$ cat config.mk
export PLATFORM = asap7
export DESIGN_NAME = mc_control_fsm
export DESIGN_NICKNAME = d
export VERILOG_FILES = /design/src/rtl/mc_control_fsm_pkg.sv /design/src/rtl/mc_control_fsm_alu_decoder.sv /design/src/rtl/mc_control_fsm.sv
export SDC_FILE = /design/constraint.sdc
export NUM_CORES = 1
export LEC_CHECK = 0
export CORE_UTILIZATION = 55
export CORNER = TC
export CTS_CLUSTER_DIAMETER = 40
export DETAILED_ROUTE_END_ITERATION = 12
export DONT_BUFFER_PORTS = 1
export PLACE_DENSITY = 0.73
export SYNTH_ARGS = -nofsm -noshare
export SYNTH_HDL_FRONTEND = slang
export SYNTH_SLANG_ARGS = --single-unit
$ cat constraint.sdc
# times in ps, capacitances in fF
create_clock -name CLK -period 245 [get_ports CLK]
set_input_delay 36.75 -clock CLK [delete_from_list [all_inputs] [get_ports CLK]]
set_output_delay 36.75 -clock CLK [all_outputs]
set_load 2 [all_outputs]
$ cat src/rtl/mc_control_fsm_pkg.sv
// mc_control_fsm_pkg: shared state, opcode, funct and datapath-select codes for the multicycle controller
package mc_control_fsm_pkg;

    typedef enum logic [3:0] {
        S_FETCH   = 4'd0,
        S_DECODE  = 4'd1,
        S_MEMADR  = 4'd2,
        S_MEMRD   = 4'd3,
        S_MEMWB   = 4'd4,
        S_MEMWR   = 4'd5,
        S_RTYPEEX = 4'd6,
        S_ALUWB   = 4'd7,
        S_BEQEX   = 4'd8,
        S_ADDIEX  = 4'd9,
        S_ADDIWB  = 4'd10,
        S_JEX     = 4'd11
    } state_t;

    localparam logic [5:0] OP_RTYPE = 6'b000000;
    localparam logic [5:0] OP_LW    = 6'b100011;
    localparam logic [5:0] OP_SW    = 6'b101011;
    localparam logic [5:0] OP_BEQ   = 6'b000100;
    localparam logic [5:0] OP_ADDI  = 6'b001000;
    localparam logic [5:0] OP_J     = 6'b000010;

    localparam logic [5:0] FN_ADD = 6'b100000;
    localparam logic [5:0] FN_SUB = 6'b100010;
    localparam logic [5:0] FN_AND = 6'b100100;
    localparam logic [5:0] FN_OR  = 6'b100101;
    localparam logic [5:0] FN_SLT = 6'b101010;

    localparam logic [2:0] ALU_ADD = 3'b010;
    localparam logic [2:0] ALU_SUB = 3'b110;
    localparam logic [2:0] ALU_AND = 3'b000;
    localparam logic [2:0] ALU_OR  = 3'b001;
    localparam logic [2:0] ALU_SLT = 3'b111;

    localparam logic [1:0] ALUOP_ADD = 2'b00;
    localparam logic [1:0] ALUOP_SUB = 2'b01;
    localparam logic [1:0] ALUOP_FN  = 2'b10;

    localparam logic [1:0] SRCB_B   = 2'b00;
    localparam logic [1:0] SRCB_4   = 2'b01;
    localparam logic [1:0] SRCB_IMM = 2'b10;
    localparam logic [1:0] SRCB_BR  = 2'b11;

    localparam logic [1:0] PC_ALU    = 2'b00;
    localparam logic [1:0] PC_ALUOUT = 2'b01;
    localparam logic [1:0] PC_JUMP   = 2'b10;

    function automatic logic op_legal(input logic [5:0] op);
        return op == OP_LW || op == OP_SW || op == OP_RTYPE ||
               op == OP_BEQ || op == OP_ADDI || op == OP_J;
    endfunction

endpackage

$ cat src/rtl/mc_control_fsm_alu_decoder.sv
// mc_control_fsm_alu_decoder: maps ALUOp and funct to the 3-bit ALU control code
module mc_control_fsm_alu_decoder
    import mc_control_fsm_pkg::*;
#(
    parameter int FNW = 6
) (
    input  logic [1:0]     alu_op,
    input  logic [FNW-1:0] funct,
    output logic [2:0]     alu_control
);

    logic [2:0] fn_ctl;

    always_comb begin
        fn_ctl = funct == FN_ADD ? ALU_ADD :
                 funct == FN_SUB ? ALU_SUB :
                 funct == FN_AND ? ALU_AND :
                 funct == FN_OR  ? ALU_OR  :
                 funct == FN_SLT ? ALU_SLT : ALU_ADD;
        alu_control = alu_op == ALUOP_SUB ? ALU_SUB :
                      alu_op == ALUOP_FN  ? fn_ctl  : ALU_ADD;
    end

endmodule

$ cat src/rtl/mc_control_fsm.sv
// mc_control_fsm: Moore controller sequencing the multicycle datapath through fetch/decode/execute/writeback
module mc_control_fsm
    import mc_control_fsm_pkg::*;
#(
    parameter int OPW     = 6,
    parameter int FNW     = 6,
    parameter int STATE_W = 4
) (
    input  logic               CLK,
    input  logic               RESET,
    input  logic [OPW-1:0]     Op,
    input  logic [FNW-1:0]     Funct,
    input  logic               Zero,
    output logic               IorD,
    output logic               MemWrite,
    output logic               IRWrite,
    output logic               RegDst,
    output logic               MemtoReg,
    output logic               RegWrite,
    output logic               ALUSrcA,
    output logic [1:0]         ALUSrcB,
    output logic [2:0]         ALUControl,
    output logic [1:0]         PCSrc,
    output logic               PCEn,
    output logic               Illegal,
    output logic [STATE_W-1:0] State
);

    state_t     state, state_next;
    logic [1:0] alu_op;
    logic       pc_write, branch, ir_write, mem_write, reg_write;

    always_ff @(posedge CLK or posedge RESET) begin
        if (RESET) state <= S_FETCH;
        else       state <= state_next;
    end

    always_comb begin
        state_next = S_FETCH;
        case (state)
            S_FETCH:   state_next = S_DECODE;
            S_DECODE:  state_next = (Op == OP_LW || Op == OP_SW) ? S_MEMADR  :
                                    Op == OP_RTYPE               ? S_RTYPEEX :
                                    Op == OP_BEQ                 ? S_BEQEX   :
                                    Op == OP_ADDI                ? S_ADDIEX  :
                                    Op == OP_J                   ? S_JEX     : S_FETCH;
            S_MEMADR:  state_next = Op == OP_SW ? S_MEMWR : S_MEMRD;
            S_MEMRD:   state_next = S_MEMWB;
            S_RTYPEEX: state_next = S_ALUWB;
            S_ADDIEX:  state_next = S_ADDIWB;
            default:   state_next = S_FETCH;
        endcase
    end

    always_comb begin
        IorD      = 1'b0;
        RegDst    = 1'b0;
        MemtoReg  = 1'b0;
        ALUSrcA   = 1'b0;
        ALUSrcB   = SRCB_B;
        PCSrc     = PC_ALU;
        Illegal   = 1'b0;
        alu_op    = ALUOP_ADD;
        pc_write  = 1'b0;
        branch    = 1'b0;
        ir_write  = 1'b0;
        mem_write = 1'b0;
        reg_write = 1'b0;
        case (state)
            S_FETCH:   begin ir_write = 1'b1; ALUSrcB = SRCB_4; pc_write = 1'b1; end
            S_DECODE:  begin ALUSrcB = SRCB_BR; Illegal = ~op_legal(Op); end
            S_MEMADR:  begin ALUSrcA = 1'b1; ALUSrcB = SRCB_IMM; end
            S_MEMRD:   IorD = 1'b1;
            S_MEMWB:   begin reg_write = 1'b1; MemtoReg = 1'b1; end
            S_MEMWR:   begin IorD = 1'b1; mem_write = 1'b1; end
            S_RTYPEEX: begin ALUSrcA = 1'b1; alu_op = ALUOP_FN; end
            S_ALUWB:   begin RegDst = 1'b1; reg_write = 1'b1; end
            S_BEQEX:   begin ALUSrcA = 1'b1; alu_op = ALUOP_SUB; PCSrc = PC_ALUOUT; branch = 1'b1; end
            S_ADDIEX:  begin ALUSrcA = 1'b1; ALUSrcB = SRCB_IMM; end
            S_ADDIWB:  reg_write = 1'b1;
            S_JEX:     begin PCSrc = PC_JUMP; pc_write = 1'b1; end
            default:   ;
        endcase
    end

    // Write enables are gated by RESET so nothing commits while the FSM is held in FETCH
    assign PCEn     = ~RESET & (pc_write | (branch & Zero));
    assign IRWrite  = ~RESET & ir_write;
    assign MemWrite = ~RESET & mem_write;
    assign RegWrite = ~RESET & reg_write;
    assign State    = STATE_W'(state);

    mc_control_fsm_alu_decoder #(.FNW(FNW)) u_alu_decoder (
        .alu_op      (alu_op),
        .funct       (Funct),
        .alu_control (ALUControl)
    );

endmodule

After elaboration in Yosys (flattened, before gate mapping)
Cells that the tools add are included.
W data, S select, Z words.
Operators by class
  equality and inequality tests: 23
  muxes and demuxes: 27
  bitwise gates (word level): 8
  reductions and logical operators: 12
Operator list (count)
  $eq A6 B6 Y1 const B: 7
  $mux W3: 8
  $pmux W4 S6: 1
  $mux W4: 5
  $eq A4 B3 Y1 const B: 4
  $eq A4 B4 Y1 const B: 4
  $mux W1: 10
  $eq A4 B2 Y1 const B: 2
  $pmux W2 S2: 2
  $eq A6 B2 Y1 const B: 1
  $eq A6 B3 Y1 const B: 1
  $eq A6 B4 Y1 const B: 1
  $logic_not A6 Y1: 1
  $pmux W2 S3: 1
  $reduce_or A2 Y1: 3
  $and A1 B1 Y1: 5
  $logic_or A1 B1 Y1: 5
  $eq A4 B1 Y1 const B: 1
  $logic_not A4 Y1: 1
  $reduce_or A4 Y1: 1
  $reduce_or A3 Y1: 1
  $eq A2 B1 Y1 const B: 1
  $eq A2 B2 Y1 const B: 1
  $not A1 Y1: 2
  $or A1 B1 Y1: 1
Storage, ports and cells
  bits in registers: 4
  word-level logic and storage cells: 71

Logic depth before layout (Yosys ltp)
Gate-level depths: netlist (run 1).
  depth in word-level cells: 8
  depth in mapped cells: 5
  gate-level depth less buffers: 4

Cells and area by module
From an unflattened synthesis (run 1), not the netlist that was laid out.
Unflattened totals
  cell total of the unflattened synthesis: 85
  area total of the unflattened synthesis: 8.806 µm²
Modules (own cells, without submodules)
  mc_control_fsm: times used 1, cells an instance 70, area an instance 7.669 µm², sequential area each 1.516 µm²
  mc_control_fsm_alu_decoder: times used 1, cells an instance 15, area an instance 1.137 µm², sequential area each 0.000 µm²

Worst setup path after synthesis (run 1)
OpenSTA, ideal clock, no wires.
  path kind: reg-to-output
  start point: register state[1] (netlist: State[1])
  end point: output port ALUControl[1]
  data arrival time: 188.1 ps
  required time: 208.2 ps
  path slack: 20.1 ps
  stages on the path, launching flop included: 4
  path buffers: 1
  path through: DFFASRHQNx1 BUFx4f OR4x1 OR4x1
On the way
  cells in the longest elaborated chain, start to end: 5
RTL lines
  start, declared: RTL line mc_control_fsm.sv:29  | state_t state, state_next;
  start signal, assigned: RTL line mc_control_fsm.sv:35  | else state <= state_next;
  $eq A4 B4 Y1 or $eq A4 B3 Y1 (tied branches): RTL line mc_control_fsm.sv:69  | case (state)
  $pmux W2 S2 *: RTL line mc_control_fsm.sv:69
  $eq A2 B2 Y1: RTL line mc_control_fsm_alu_decoder.sv:21  | alu_op == ALUOP_FN ? fn_ctl : ALU_ADD;
  $mux W3: RTL line mc_control_fsm_alu_decoder.sv:21
  $mux W3 *: RTL line mc_control_fsm_alu_decoder.sv:20  | alu_control = alu_op == ALUOP_SUB ? ALU_SUB :
  end, declared: RTL line mc_control_fsm.sv:22  | output logic [2:0] ALUControl,
Every way passes the cells marked *; elsewhere a longest branch is shown, timed or not.

Final worst setup path (run 1)
  start point: register state[2] (netlist: State[2])
  end point: output port ALUControl[2]
Same word-level chain as after synthesis.

==> results of run 1 <==
==> critical path, stage by stage (launching register included) <==
cell and delay [ps]:
DFFASRHQNx1 59, BUFx6f 26, INVx8 10, AND2x4 20
AND4x1 35, AO33x2 35
==> layer usage <==
layer,vias to the layer above,part of all wire,track usage
M1,306,-,-
M2,407,0.31,0.131
M3,65,0.46,0.132
M4,20,0.13,0.0265
M5,0,0.086,0.0471
M6,0,0,0
M7,-,0,0
==> where the power goes <==
group	internal [uW]	leakage (uW)	switching, uW	total [uW]
logic	69.0	0.00971	68.9	138
clock network	12.3	0.000205	7.34	19.6
registers	22.3	0.000611	7.97	30.3
total	104	0.0105	84.2	188
==> cells by family after synthesis <==
| kind of cell | after synthesis |
|---|---|
| and+or+nand+nor | 36 |
| xor gates and xnor gates | 2 |
| other | 1 |
| DFF | 4 |
| AOI/OAI and AO/OA | 20 |
| buffers and inverters | 16 |
==> placed cells by master, fill, tap and decap left out, drive strengths merged <==
cell / n
AND3: 12
OA21: 5
AND2: 4
OR5: 1
NOR2: 4
AND4: 2
OR4: 5
XOR2: 2
AOI21: 3
AOI211: 1
OR2: 2
AO33: 1
OA211: 1
DFFASRHQN: 4
AO21: 9
NAND2: 1
TIEHI: 4
NAND3: 1
OR3: 4
INV: 11
BUF: 18
==> final timing paths <==
| path | slack (ps) | start | depth (start not counted) | to |
|---|---|---|---|---|
| setup / recovery | -13 | State[2] | 5 | ALUControl[2] |
| hold / removal | 14 | RESET | 2 | State[1] |
| setup reg to reg | 38 | State[0] | 4 | State[1] |
| hold reg to reg | 106 | State[2] | 4 | State[2] |
| max in group asynchronous | 217 | RESET | 2 | State[0] |
| min in group CLK | 18 | Op[3] | 2 | State[2] |
==> synth_stat cells, drive strengths merged <==
| library cell | count | area share |
|---|---|---|
| AND3 | 12 | 0.12 |
| INV | 11 | 0.073 |
| AO21 | 9 | 0.089 |
| BUF | 5 | 0.086 |
| OA21 | 5 | 0.058 |
| OR4 | 5 | 0.060 |
| AND2 | 4 | 0.046 |
| DFFASRHQN | 4 | 0.17 |
| NOR2 | 4 | 0.040 |
| OR3 | 4 | 0.040 |
| AOI21 | 3 | 0.040 |
| AND4 | 2 | 0.025 |
| OR2 | 2 | 0.020 |
| XOR2 | 2 | 0.038 |
| AO33 | 1 | 0.017 |
| AOI211 | 1 | 0.020 |
| NAND2 | 1 | 0.0099 |
| NAND3 | 1 | 0.018 |
| OA211 | 1 | 0.013 |
| OR5 | 1 | 0.013 |
| TIEHI | 1 | 0.0050 |
==> metrics by stage <==
| step | setup slack, ps | setup TNS (ps) | total power (uW) |
|---|---|---|---|
| after floorplan | 20.1 | 0 | 140 |
| after global placement | 15.7 | 0 | 152 |
| after detailed placement | 14.3 | 0 | 153 |
| after CTS | -10.3 | -50.5 | 181 |
| after global routing | -18.9 | -117 | 196 |
| final | -13.2 | -51.7 | 188 |
==> layout make-up <==
cell class | count | share of cell area
tie cells | 4 | 0.0160
multi-input cells | 58 | 0.561
well taps | 28 | 0.0745
repair buffers | 15 | 0.132
clock buffers | 3 | 0.0199
inverters | 11 | 0.0585
flip-flops and latches | 4 | 0.138
==> what timing repair did <==
item                                    in CTS  in global routing
endpoints found under the hold margin        4                  0
endpoints found under the setup margin      11                 11
setup buffers                                3                  1
hold buffers                                 1                  0
resized for setup                            1                  6
pin swaps                                    4                  0
==> reports/metrics.yaml, run 1 <==
place:
  portBuffers: 0
  place_area_um2: 9.89
  gp_congestion: 0.518
  dp_hpwl_um: 161
  dp.cells: 115
global_route:
  first_global_vias: 759
  grt_pass1_wl_um: 312
  grt.total_usage: 0.0684
  grt_max_degree: 13
  grt.overflow.total: 0
critical_path:
  crit_arrival_ps: 221
  path_max_fanout: 6
  critPathLaunchType: "flip-flop"
  worstPathRequired_ps: 208
  end_kind: "output pin"
  path_class: "flip-flop to output pin"
detailed_routing:
  routedWlPerCell_um: 1.60
  drt_wl_total_um: 197
  drc: 0
  postRouteAntennaNets: 0
  wl_m4_um: 25
  vias_per_cell: 6.49
  m2Wirelength_um: 62
  drt-pass1-iter-count: 2
  drt-initial-drc-count: 16
  wl_m3_um: 91
  num_vias: 798
synthesis:
  syn_area_um2: 8.82
  synth_comb_area_leader: "simple AND/OR/NAND/NOR gates"
  synth_compound_gate_area_share: 0.236
  syn_inst: 79
  synth_fa_ha_area_frac: 0
  yosys.area_share.simple: 0.390
  seq_area_frac_synth: 0.172
  synth-xor-area-share: 0.0380
  synth_warnings: 1
  synth_cell_type_count: 31
  synth-seq-cells: 4
  avgSynthCellArea_um2: 0.112
sta:
  tightest_slew_ps: 62.2
  whs_ps: 13.5
  final-max-slew-violation-count: 0
  layout_setup_ws_ps: -13.2
  fin_crit_sh: 1.05
  skew_ps: 1.48
  fmax_mhz: 3870
  min_period_ps: 258
  relSlewSlack: 0.806
  rsz0062_at_grt: "yes"
  setup_viol: 8
  hold_viol_final: 0
cells_and_area:
  largest_register_ffs: 4
  post-route-util: 0.736
  drive_above_1_share: 0.421
  multiInputGateArea_um2: 6.15
  nets: 112
  fillers: 85
  areaGrowthSynthToFinish_pct: 24.3
  finish.instance_area_um2: 11.0
  final_cells: 123
  regArea_um2: 1.52
  n_antenna_cell: 0
worst_hold_path:
  hold_class: "input pin to asynchronous set/reset pin"
clocking:
  path_clk_slew_ps: 10
  clk_latency_ps: 34
  ctsLongestPathBuffers: 2
  cts_buffers: 3
  root_buffer: "BUFx2"
  cts_tree: "built"
  h-tree-depth: 1
  clock_sinks: 4
floorplan:
  rows: 14
  initial_core_util: 0.592
  die_x_um: 6.00
  die-area_um2: 36.0
  core_area_um2: 14.9
  die_h_um: 6.00
  io_pins: 35
outcome:
  status: "finished with violations"
  violations: "negative setup slack"
pwr:
  power_density_mw_per_mm2: 17100
  p_leak_uw: 0.0105
  ir_drop_uv: 5360
run:
  maxCapViolCount: 0
No activity file was read; power rests on OpenSTA's default activity.
==> inputs of run 2 (changes only) <==
--- a/config.mk
+++ b/config.mk
@@ -10,7 +10,7 @@
 export CTS_CLUSTER_DIAMETER = 40
 export DETAILED_ROUTE_END_ITERATION = 12
 export DONT_BUFFER_PORTS = 1
-export PLACE_DENSITY = 0.73
+export PLACE_DENSITY = 0.75
 export SYNTH_ARGS = -nofsm -noshare
 export SYNTH_HDL_FRONTEND = slang
 export SYNTH_SLANG_ARGS = --single-unit
==> run 2 against run 1 <==
The run still ends with negative setup slack unresolved. Power grew 27%. Register-to-register slack lost 9.7 ps. Non-clock buffer count grew 13. Sequential share of layout area shrank 1.8 points. Global-route usage grew 2.0 points. Hold slack gained 0.087 ps. Sequential power shrank 10%. Clock power grew 7%. Die area is the same. Final area grew 15%. Routed wire length grew 30%. Largest power group unchanged. Cell count grew 11%.
==> reports/metrics.yaml, run 2 (synthesis results as in run 1) <==
sta:
  final-max-slew-violation-count: 0  # unchanged
  whs_ps: 13.6  # was 13.5 ps
  fmax_mhz: 3800  # was 3870 MHz
  rsz0062_at_grt: "yes"  # unchanged
  relSlewSlack: 0.796  # was 0.806
  layout_setup_ws_ps: -18.1  # was -13.2 ps
  setup_viol: 7  # was 8
  hold_viol_final: 0  # unchanged
  skew_ps: 1.72  # was 1.48 ps
  tightest_slew_ps: 65.3  # was 62.2 ps
  min_period_ps: 263  # was 258 ps
  fin_crit_sh: 1.07  # was 1.05
  tns_ps: -93.6  # was -51.7 ps
critical_path:
  worstPathRequired_ps: 208  # about the same
  slowest_stage: "DFFASRHQNx1"  # unchanged
  cpMostUsedCell: "OR4x1"
  r2r_cells: 5  # was 4
  crit_arrival_ps: 226  # was 221 ps
  critPathMaxStageDelay_ps: 72  # was 59 ps
  end_kind: "output pin"  # unchanged
  path_max_fanout: 7  # was 6
  critPathLaunchType: "flip-flop"  # unchanged
  crit_path_cell_trace: "BUFx3 > OR4x1 > OR4x1"  # was BUFx6f > INVx8 > AND2x4 > AND4x1 > AO33x2
  path_class: "flip-flop to output pin"  # unchanged
outcome:
  status: "finished with violations"  # unchanged
  violations: "negative setup slack"  # unchanged
detailed_routing:
  routedWlPerCell_um: 1.89  # was 1.60 um
  num_vias: 892  # was 798
  postRouteAntennaNets: 0  # unchanged
  drt-pass1-iter-count: 2  # unchanged
  wl_m4_um: 35  # was 25 um
  wl_m3_um: 128  # was 91 um
  drt_wl_total_um: 257  # was 197 um
  vias_per_cell: 6.56  # was 6.49
  m2Wirelength_um: 76  # was 62 um
  drc: 0  # unchanged
  drt-initial-drc-count: 19  # was 16
worst_hold_path:
  hold_class: "input pin to asynchronous set/reset pin"  # unchanged
cells_and_area:
  nets: 125  # was 112
  finish.instance_area_um2: 12.6  # was 11.0 um2
  areaGrowthSynthToFinish_pct: 42.5  # was 24.3%
  fillers: 62  # was 85
  mostFrequentLayoutCell: "BUFx3"  # unchanged
  n_antenna_cell: 0  # unchanged
  largest_register_ffs: 4  # unchanged
  drive_above_1_share: 0.537  # was 0.421
  final_cell_mix: "BUFx3, AO21x1, INVx1"  # was BUFx3, AND3x1, AO21x1
floorplan:
  rows: 14  # unchanged
  die-area_um2: 36.0  # unchanged
  io_pins: 35  # unchanged
  core_area_um2: 14.9  # unchanged
  die_x_um: 6.00  # unchanged
  die_h_um: 6.00  # unchanged
  initial_core_util: 0.592  # unchanged
pwr:
  power_density_mw_per_mm2: 18900  # was 17100 mW/mm2
  ir_drop_uv: 5750  # was 5360 uV
  power.total_uw: 238  # was 188 uW
  p_leak_uw: 0.0131  # was 0.0105 uW
place:
  gp_congestion: 0.536  # was 0.518
  dp_hpwl_um: 172  # was 161 um
  pre_cts_slack_ps: 11.6  # was 14.3 ps
  portBuffers: 0  # unchanged
  place_area_um2: 9.80  # was 9.89 um2
clocking:
  clk_latency_ps: 36  # was 34 ps
  ctsLongestPathBuffers: 2  # unchanged
  clock_sinks: 4  # unchanged
  cts_tree: "built"  # unchanged
  cts_buffers: 3  # unchanged
  h-tree-depth: 1  # unchanged
  root_buffer: "BUFx2"  # unchanged
  path_clk_slew_ps: 11  # was 10 ps
global_route:
  first_global_vias: 868  # was 759
  grt_pass1_wl_um: 391  # was 312 um
  grt.overflow.total: 0  # unchanged
  grt.total_usage: 0.0881  # was 0.0684
  grt_max_degree: 8  # was 13
run:
  maxCapViolCount: 0  # unchanged
-- run 2: changes by cell type in the layout (fill, tap and decap cells not counted), sizes merged --
cell,before,now
BUF,18,31
-- run 2: worst paths after layout --
kind,start,endpoint,slack (ps)
max reg2reg,State[3],State[0],28
min in group CLK,Op[3],State[2],16
max in group asynchronous,RESET,State[0],214
min,RESET,State[2],14
min reg2reg,State[2],State[2],106
max,State[1],ALUControl[1],-18
-- run 2: power breakdown --
group | total (uW) | internal (uW) | switching [uW] | leakage (uW)
clock network | 20.9 | 12.3 | 8.58 | 0.000205
logic | 190 | 104 | 85.2 | 0.0123
registers | 27.2 | 22.3 | 4.89 | 0.000611
total | 238 | 139 | 98.7 | 0.0131
-- run 2: cell type report --
| class | instances | area [um2] | share of cell area |
|---|---|---|---|
| timing repair buffer | 28 | 2.55 | 0.203 |
| clock buffer | 3 | 0.219 | 0.0174 |
| tie | 4 | 0.175 | 0.0139 |
| tap | 28 | 0.816 | 0.0650 |
| sequential | 4 | 1.52 | 0.121 |
| inverter | 11 | 0.642 | 0.0510 |
| multi-input combinational | 58 | 6.65 | 0.529 |
-- run 2: what timing repair did --
action,CTS,global route
setup buffers,13,6
pin swaps,11,6
gates resized for setup,8,10
hold buffers,1,0
endpoints found under the setup margin,11,12
endpoints found under the hold margin,4,0
-- run 2: through the flow --
step,cells,utilization
after floorplan,82,-
after global placement,114,0.658
after detailed placement,114,0.658
after CTS,131,0.786
after global routing,136,0.843
final,136,0.843
-- run 2: routing by layer --
| metal | vias up | GRT usage | part of all wire |
|---|---|---|---|
| M3 | 79 | 0.193 | 0.50 |
| M6 | 0 | 0 | 0 |
| M5 | 0 | 0.0447 | 0.066 |
| M2 | 459 | 0.145 | 0.30 |
| M1 | 332 | - | - |
| M4 | 22 | 0.0458 | 0.14 |
| M7 | - | 0 | 0 |
-- run 2: worst max-delay path, delay by kind of cell, from the launching register on --
kind	cells	cell delay, ps
DFF	1	72
and+or+nand+nor	2	83
buffers and inverters	1	35
==> inputs of run 3 (changes only) <==
--- a/config.mk
+++ b/config.mk
@@ -11,6 +11,7 @@
 export DETAILED_ROUTE_END_ITERATION = 12
 export DONT_BUFFER_PORTS = 1
 export PLACE_DENSITY = 0.75
+export SETUP_SLACK_MARGIN = 40.0
 export SYNTH_ARGS = -nofsm -noshare
 export SYNTH_HDL_FRONTEND = slang
 export SYNTH_SLANG_ARGS = --single-unit
==> run 3 against run 2 <==
The run still ends with negative setup slack unresolved. Register-to-register slack worse by 5 ps. Cell count stayed put. Sequential cell count stayed put. Global-route usage fell by 0.19 points. Via count grew 9.3%. Setup slack worse by 1.9 ps. First-iteration DRC count increased by 47%. Critical path depth increased by 2. Fmax fell by 0.71%. Clock power up 3%. Critical path type unchanged. Sequential share of layout area decreased by 0.75 points. Highest routed layer unchanged. Final area increased by 6.6%.
==> reports/metrics.yaml, run 3 (synthesis results as in run 1) <==
outcome:
  status: "finished with violations"  # unchanged
  violations: "negative setup slack"  # unchanged
pwr:
  power.total_uw: 267  # was 238 uW
  p_leak_uw: 0.0150  # was 0.0131 uW
  power_density_mw_per_mm2: 19900  # was 18900 mW/mm2
  ir_drop_uv: 5260  # was 5750 uV
detailed_routing:
  drc: 0  # unchanged
  drt-initial-drc-count: 28  # was 19
  drt-pass1-iter-count: 2  # unchanged
  vias_per_cell: 7.17  # was 6.56
  postRouteAntennaNets: 0  # unchanged
  num_vias: 975  # was 892
  routedWlPerCell_um: 2.43  # was 1.89 um
  drt_wl_total_um: 331  # was 257 um
clocking:
  cts_tree: "built"  # unchanged
  clk_latency_ps: 36  # about the same
  h-tree-depth: 1  # unchanged
  path_clk_slew_ps: 11  # about the same
  cts_buffers: 3  # unchanged
  ctsLongestPathBuffers: 2  # unchanged
  clock_sinks: 4  # unchanged
  root_buffer: "BUFx2"  # unchanged
cells_and_area:
  drive_above_1_share: 0.574  # was 0.537
  mostFrequentLayoutCell: "BUFx3"  # unchanged
  nets: 125  # unchanged
  fillers: 51  # was 62
  final_cell_mix: "BUFx3, BUFx6f, AO21x1"  # was BUFx3, AO21x1, INVx1
  final_cells: 136  # unchanged
  n_antenna_cell: 0  # unchanged
  largest_register_ffs: 4  # unchanged
  areaGrowthSynthToFinish_pct: 51.9  # was 42.5%
sta:
  setup_viol: 10  # was 7
  layout_setup_ws_ps: -19.9  # was -18.1 ps
  relSlewSlack: 0.798  # was 0.796
  rsz0062_at_grt: "yes"  # unchanged
  fin_crit_sh: 1.08  # was 1.07
  hold_viol_final: 0  # unchanged
  skew_ps: 1.56  # was 1.72 ps
  min_period_ps: 265  # was 263 ps
  final-max-slew-violation-count: 0  # unchanged
  tightest_slew_ps: 64.8  # was 65.3 ps
  fmax_mhz: 3770  # was 3800 MHz
worst_hold_path:
  hold_class: "input pin to asynchronous set/reset pin"  # unchanged
floorplan:
  core_area_um2: 14.9  # unchanged
  die-area_um2: 36.0  # unchanged
  die_x_um: 6.00  # unchanged
  rows: 14  # unchanged
  die_h_um: 6.00  # unchanged
  initial_core_util: 0.592  # unchanged
  io_pins: 35  # unchanged
critical_path:
  critPathMaxStageDelay_ps: 61  # was 72 ps
  path_max_fanout: 6  # was 7
  crit_arrival_ps: 228  # was 226 ps
  end_kind: "output pin"  # unchanged
  worstPathRequired_ps: 208  # about the same
  critPathBufInv: 2  # was 1
  slowest_stage: "DFFASRHQNx1"  # unchanged
  crit_family: "flip-flops"  # was simple AND/OR/NAND/NOR gates
  crit_path_start: "State[1]"  # unchanged
  timing.rr.start: "State[0]"  # was State[3]
  path_class: "flip-flop to output pin"  # unchanged
  crit_path_cell_trace: "BUFx6f > INVx4 > AND2x4 > AND4x1 > AO33x2"  # was BUFx3 > OR4x1 > OR4x1
  critPathLaunchType: "flip-flop"  # unchanged
place:
  dp.cells: 112  # was 114
  gp_congestion: 0.512  # was 0.536
  dp_hpwl_um: 167  # was 172 um
  pre_cts_slack_ps: 11.6  # about the same
  portBuffers: 0  # unchanged
global_route:
  grt_pass1_wl_um: 385  # was 391 um
  grt_max_degree: 8  # unchanged
  grt.total_usage: 0.0862  # was 0.0881
  first_global_vias: 850  # was 868
  grt.overflow.total: 0  # unchanged
run:
  maxCapViolCount: 0  # unchanged
-- run 3: changes by cell type in the layout (fill, tap and decap cells not counted) --
cell,change
INVx3,-1
NOR2x2,+1
BUFx6f,+9
AND3x1,-3
BUFx4f,+3
BUFx3,-12
AND3x2,+2
INVx4,+1
AND3x4,+1
NOR2x1,-1
-- run 3: layout make-up --
class | instances | area (um2) | share of cell area
multi-input cells | 58 | 6.85 | 0.511
inverters | 11 | 0.656 | 0.0490
flip-flops and latches | 4 | 1.52 | 0.113
well taps | 28 | 0.816 | 0.0609
clock buffers | 3 | 0.219 | 0.0163
repair buffers | 28 | 3.16 | 0.236
tie cells | 4 | 0.175 | 0.0131
-- run 3: layer usage --
metal	GRT usage	wire length (um)	vias to the layer above
M1	-	-	332
M6	0	0	0
M2	0.165	99	500
M3	0.191	153	113
M7	0	0	-
M4	0.0277	43	30
M5	0.0310	34	0
-- run 3: worst paths after layout --
path / to / slack [ps] / cells past startpoint
max in group asynchronous: State[0] / 215 / 2
setup / recovery: ALUControl[2] / -20 / 5
setup reg to reg: State[1] / 24 / 6
hold / removal: State[3] / 13 / 2
hold reg to reg: State[3] / 103 / 3
min in group CLK: State[2] / 17 / 2
-- run 3: worst register-to-register path, stage delays in order (launching register included) --
cell	delay [ps]
DFFASRHQNx1	60
BUFx6f	27
BUFx4f	24
BUFx6f	20
OR3x1	34
AOI21x1	18
AO21x1	20
-- run 3: timing repair --
action,4_1_cts,5_1_grt
hold endpoints to repair,4,0
resized for setup,20,9
hold buffers,1,0
setup buffers,16,4
pin swaps,12,7
endpoints found under the setup margin,18,19
-- run 3: power by group --
part / internal (uW) / switching [uW] / total (uW)
Combinational: 119 / 101 / 220
Clock: 12.3 / 9.18 / 21.5
Sequential: 22.2 / 3.20 / 25.5
-- run 3: per-stage QoR --
step / area, um2 / setup TNS (ps) / hold slack [ps] / utilization
global placement: 9.80 / 0 / 31.0 / 0.658
CTS: 12.8 / -36.7 / 13.8 / 0.856
global route: 13.4 / -126 / 12.7 / 0.899
finish: 13.4 / -94.3 / 12.9 / 0.899
detailed placement: 9.80 / 0 / 30.8 / 0.658
floorplan: 9.01 / 0 / 28.0 / -
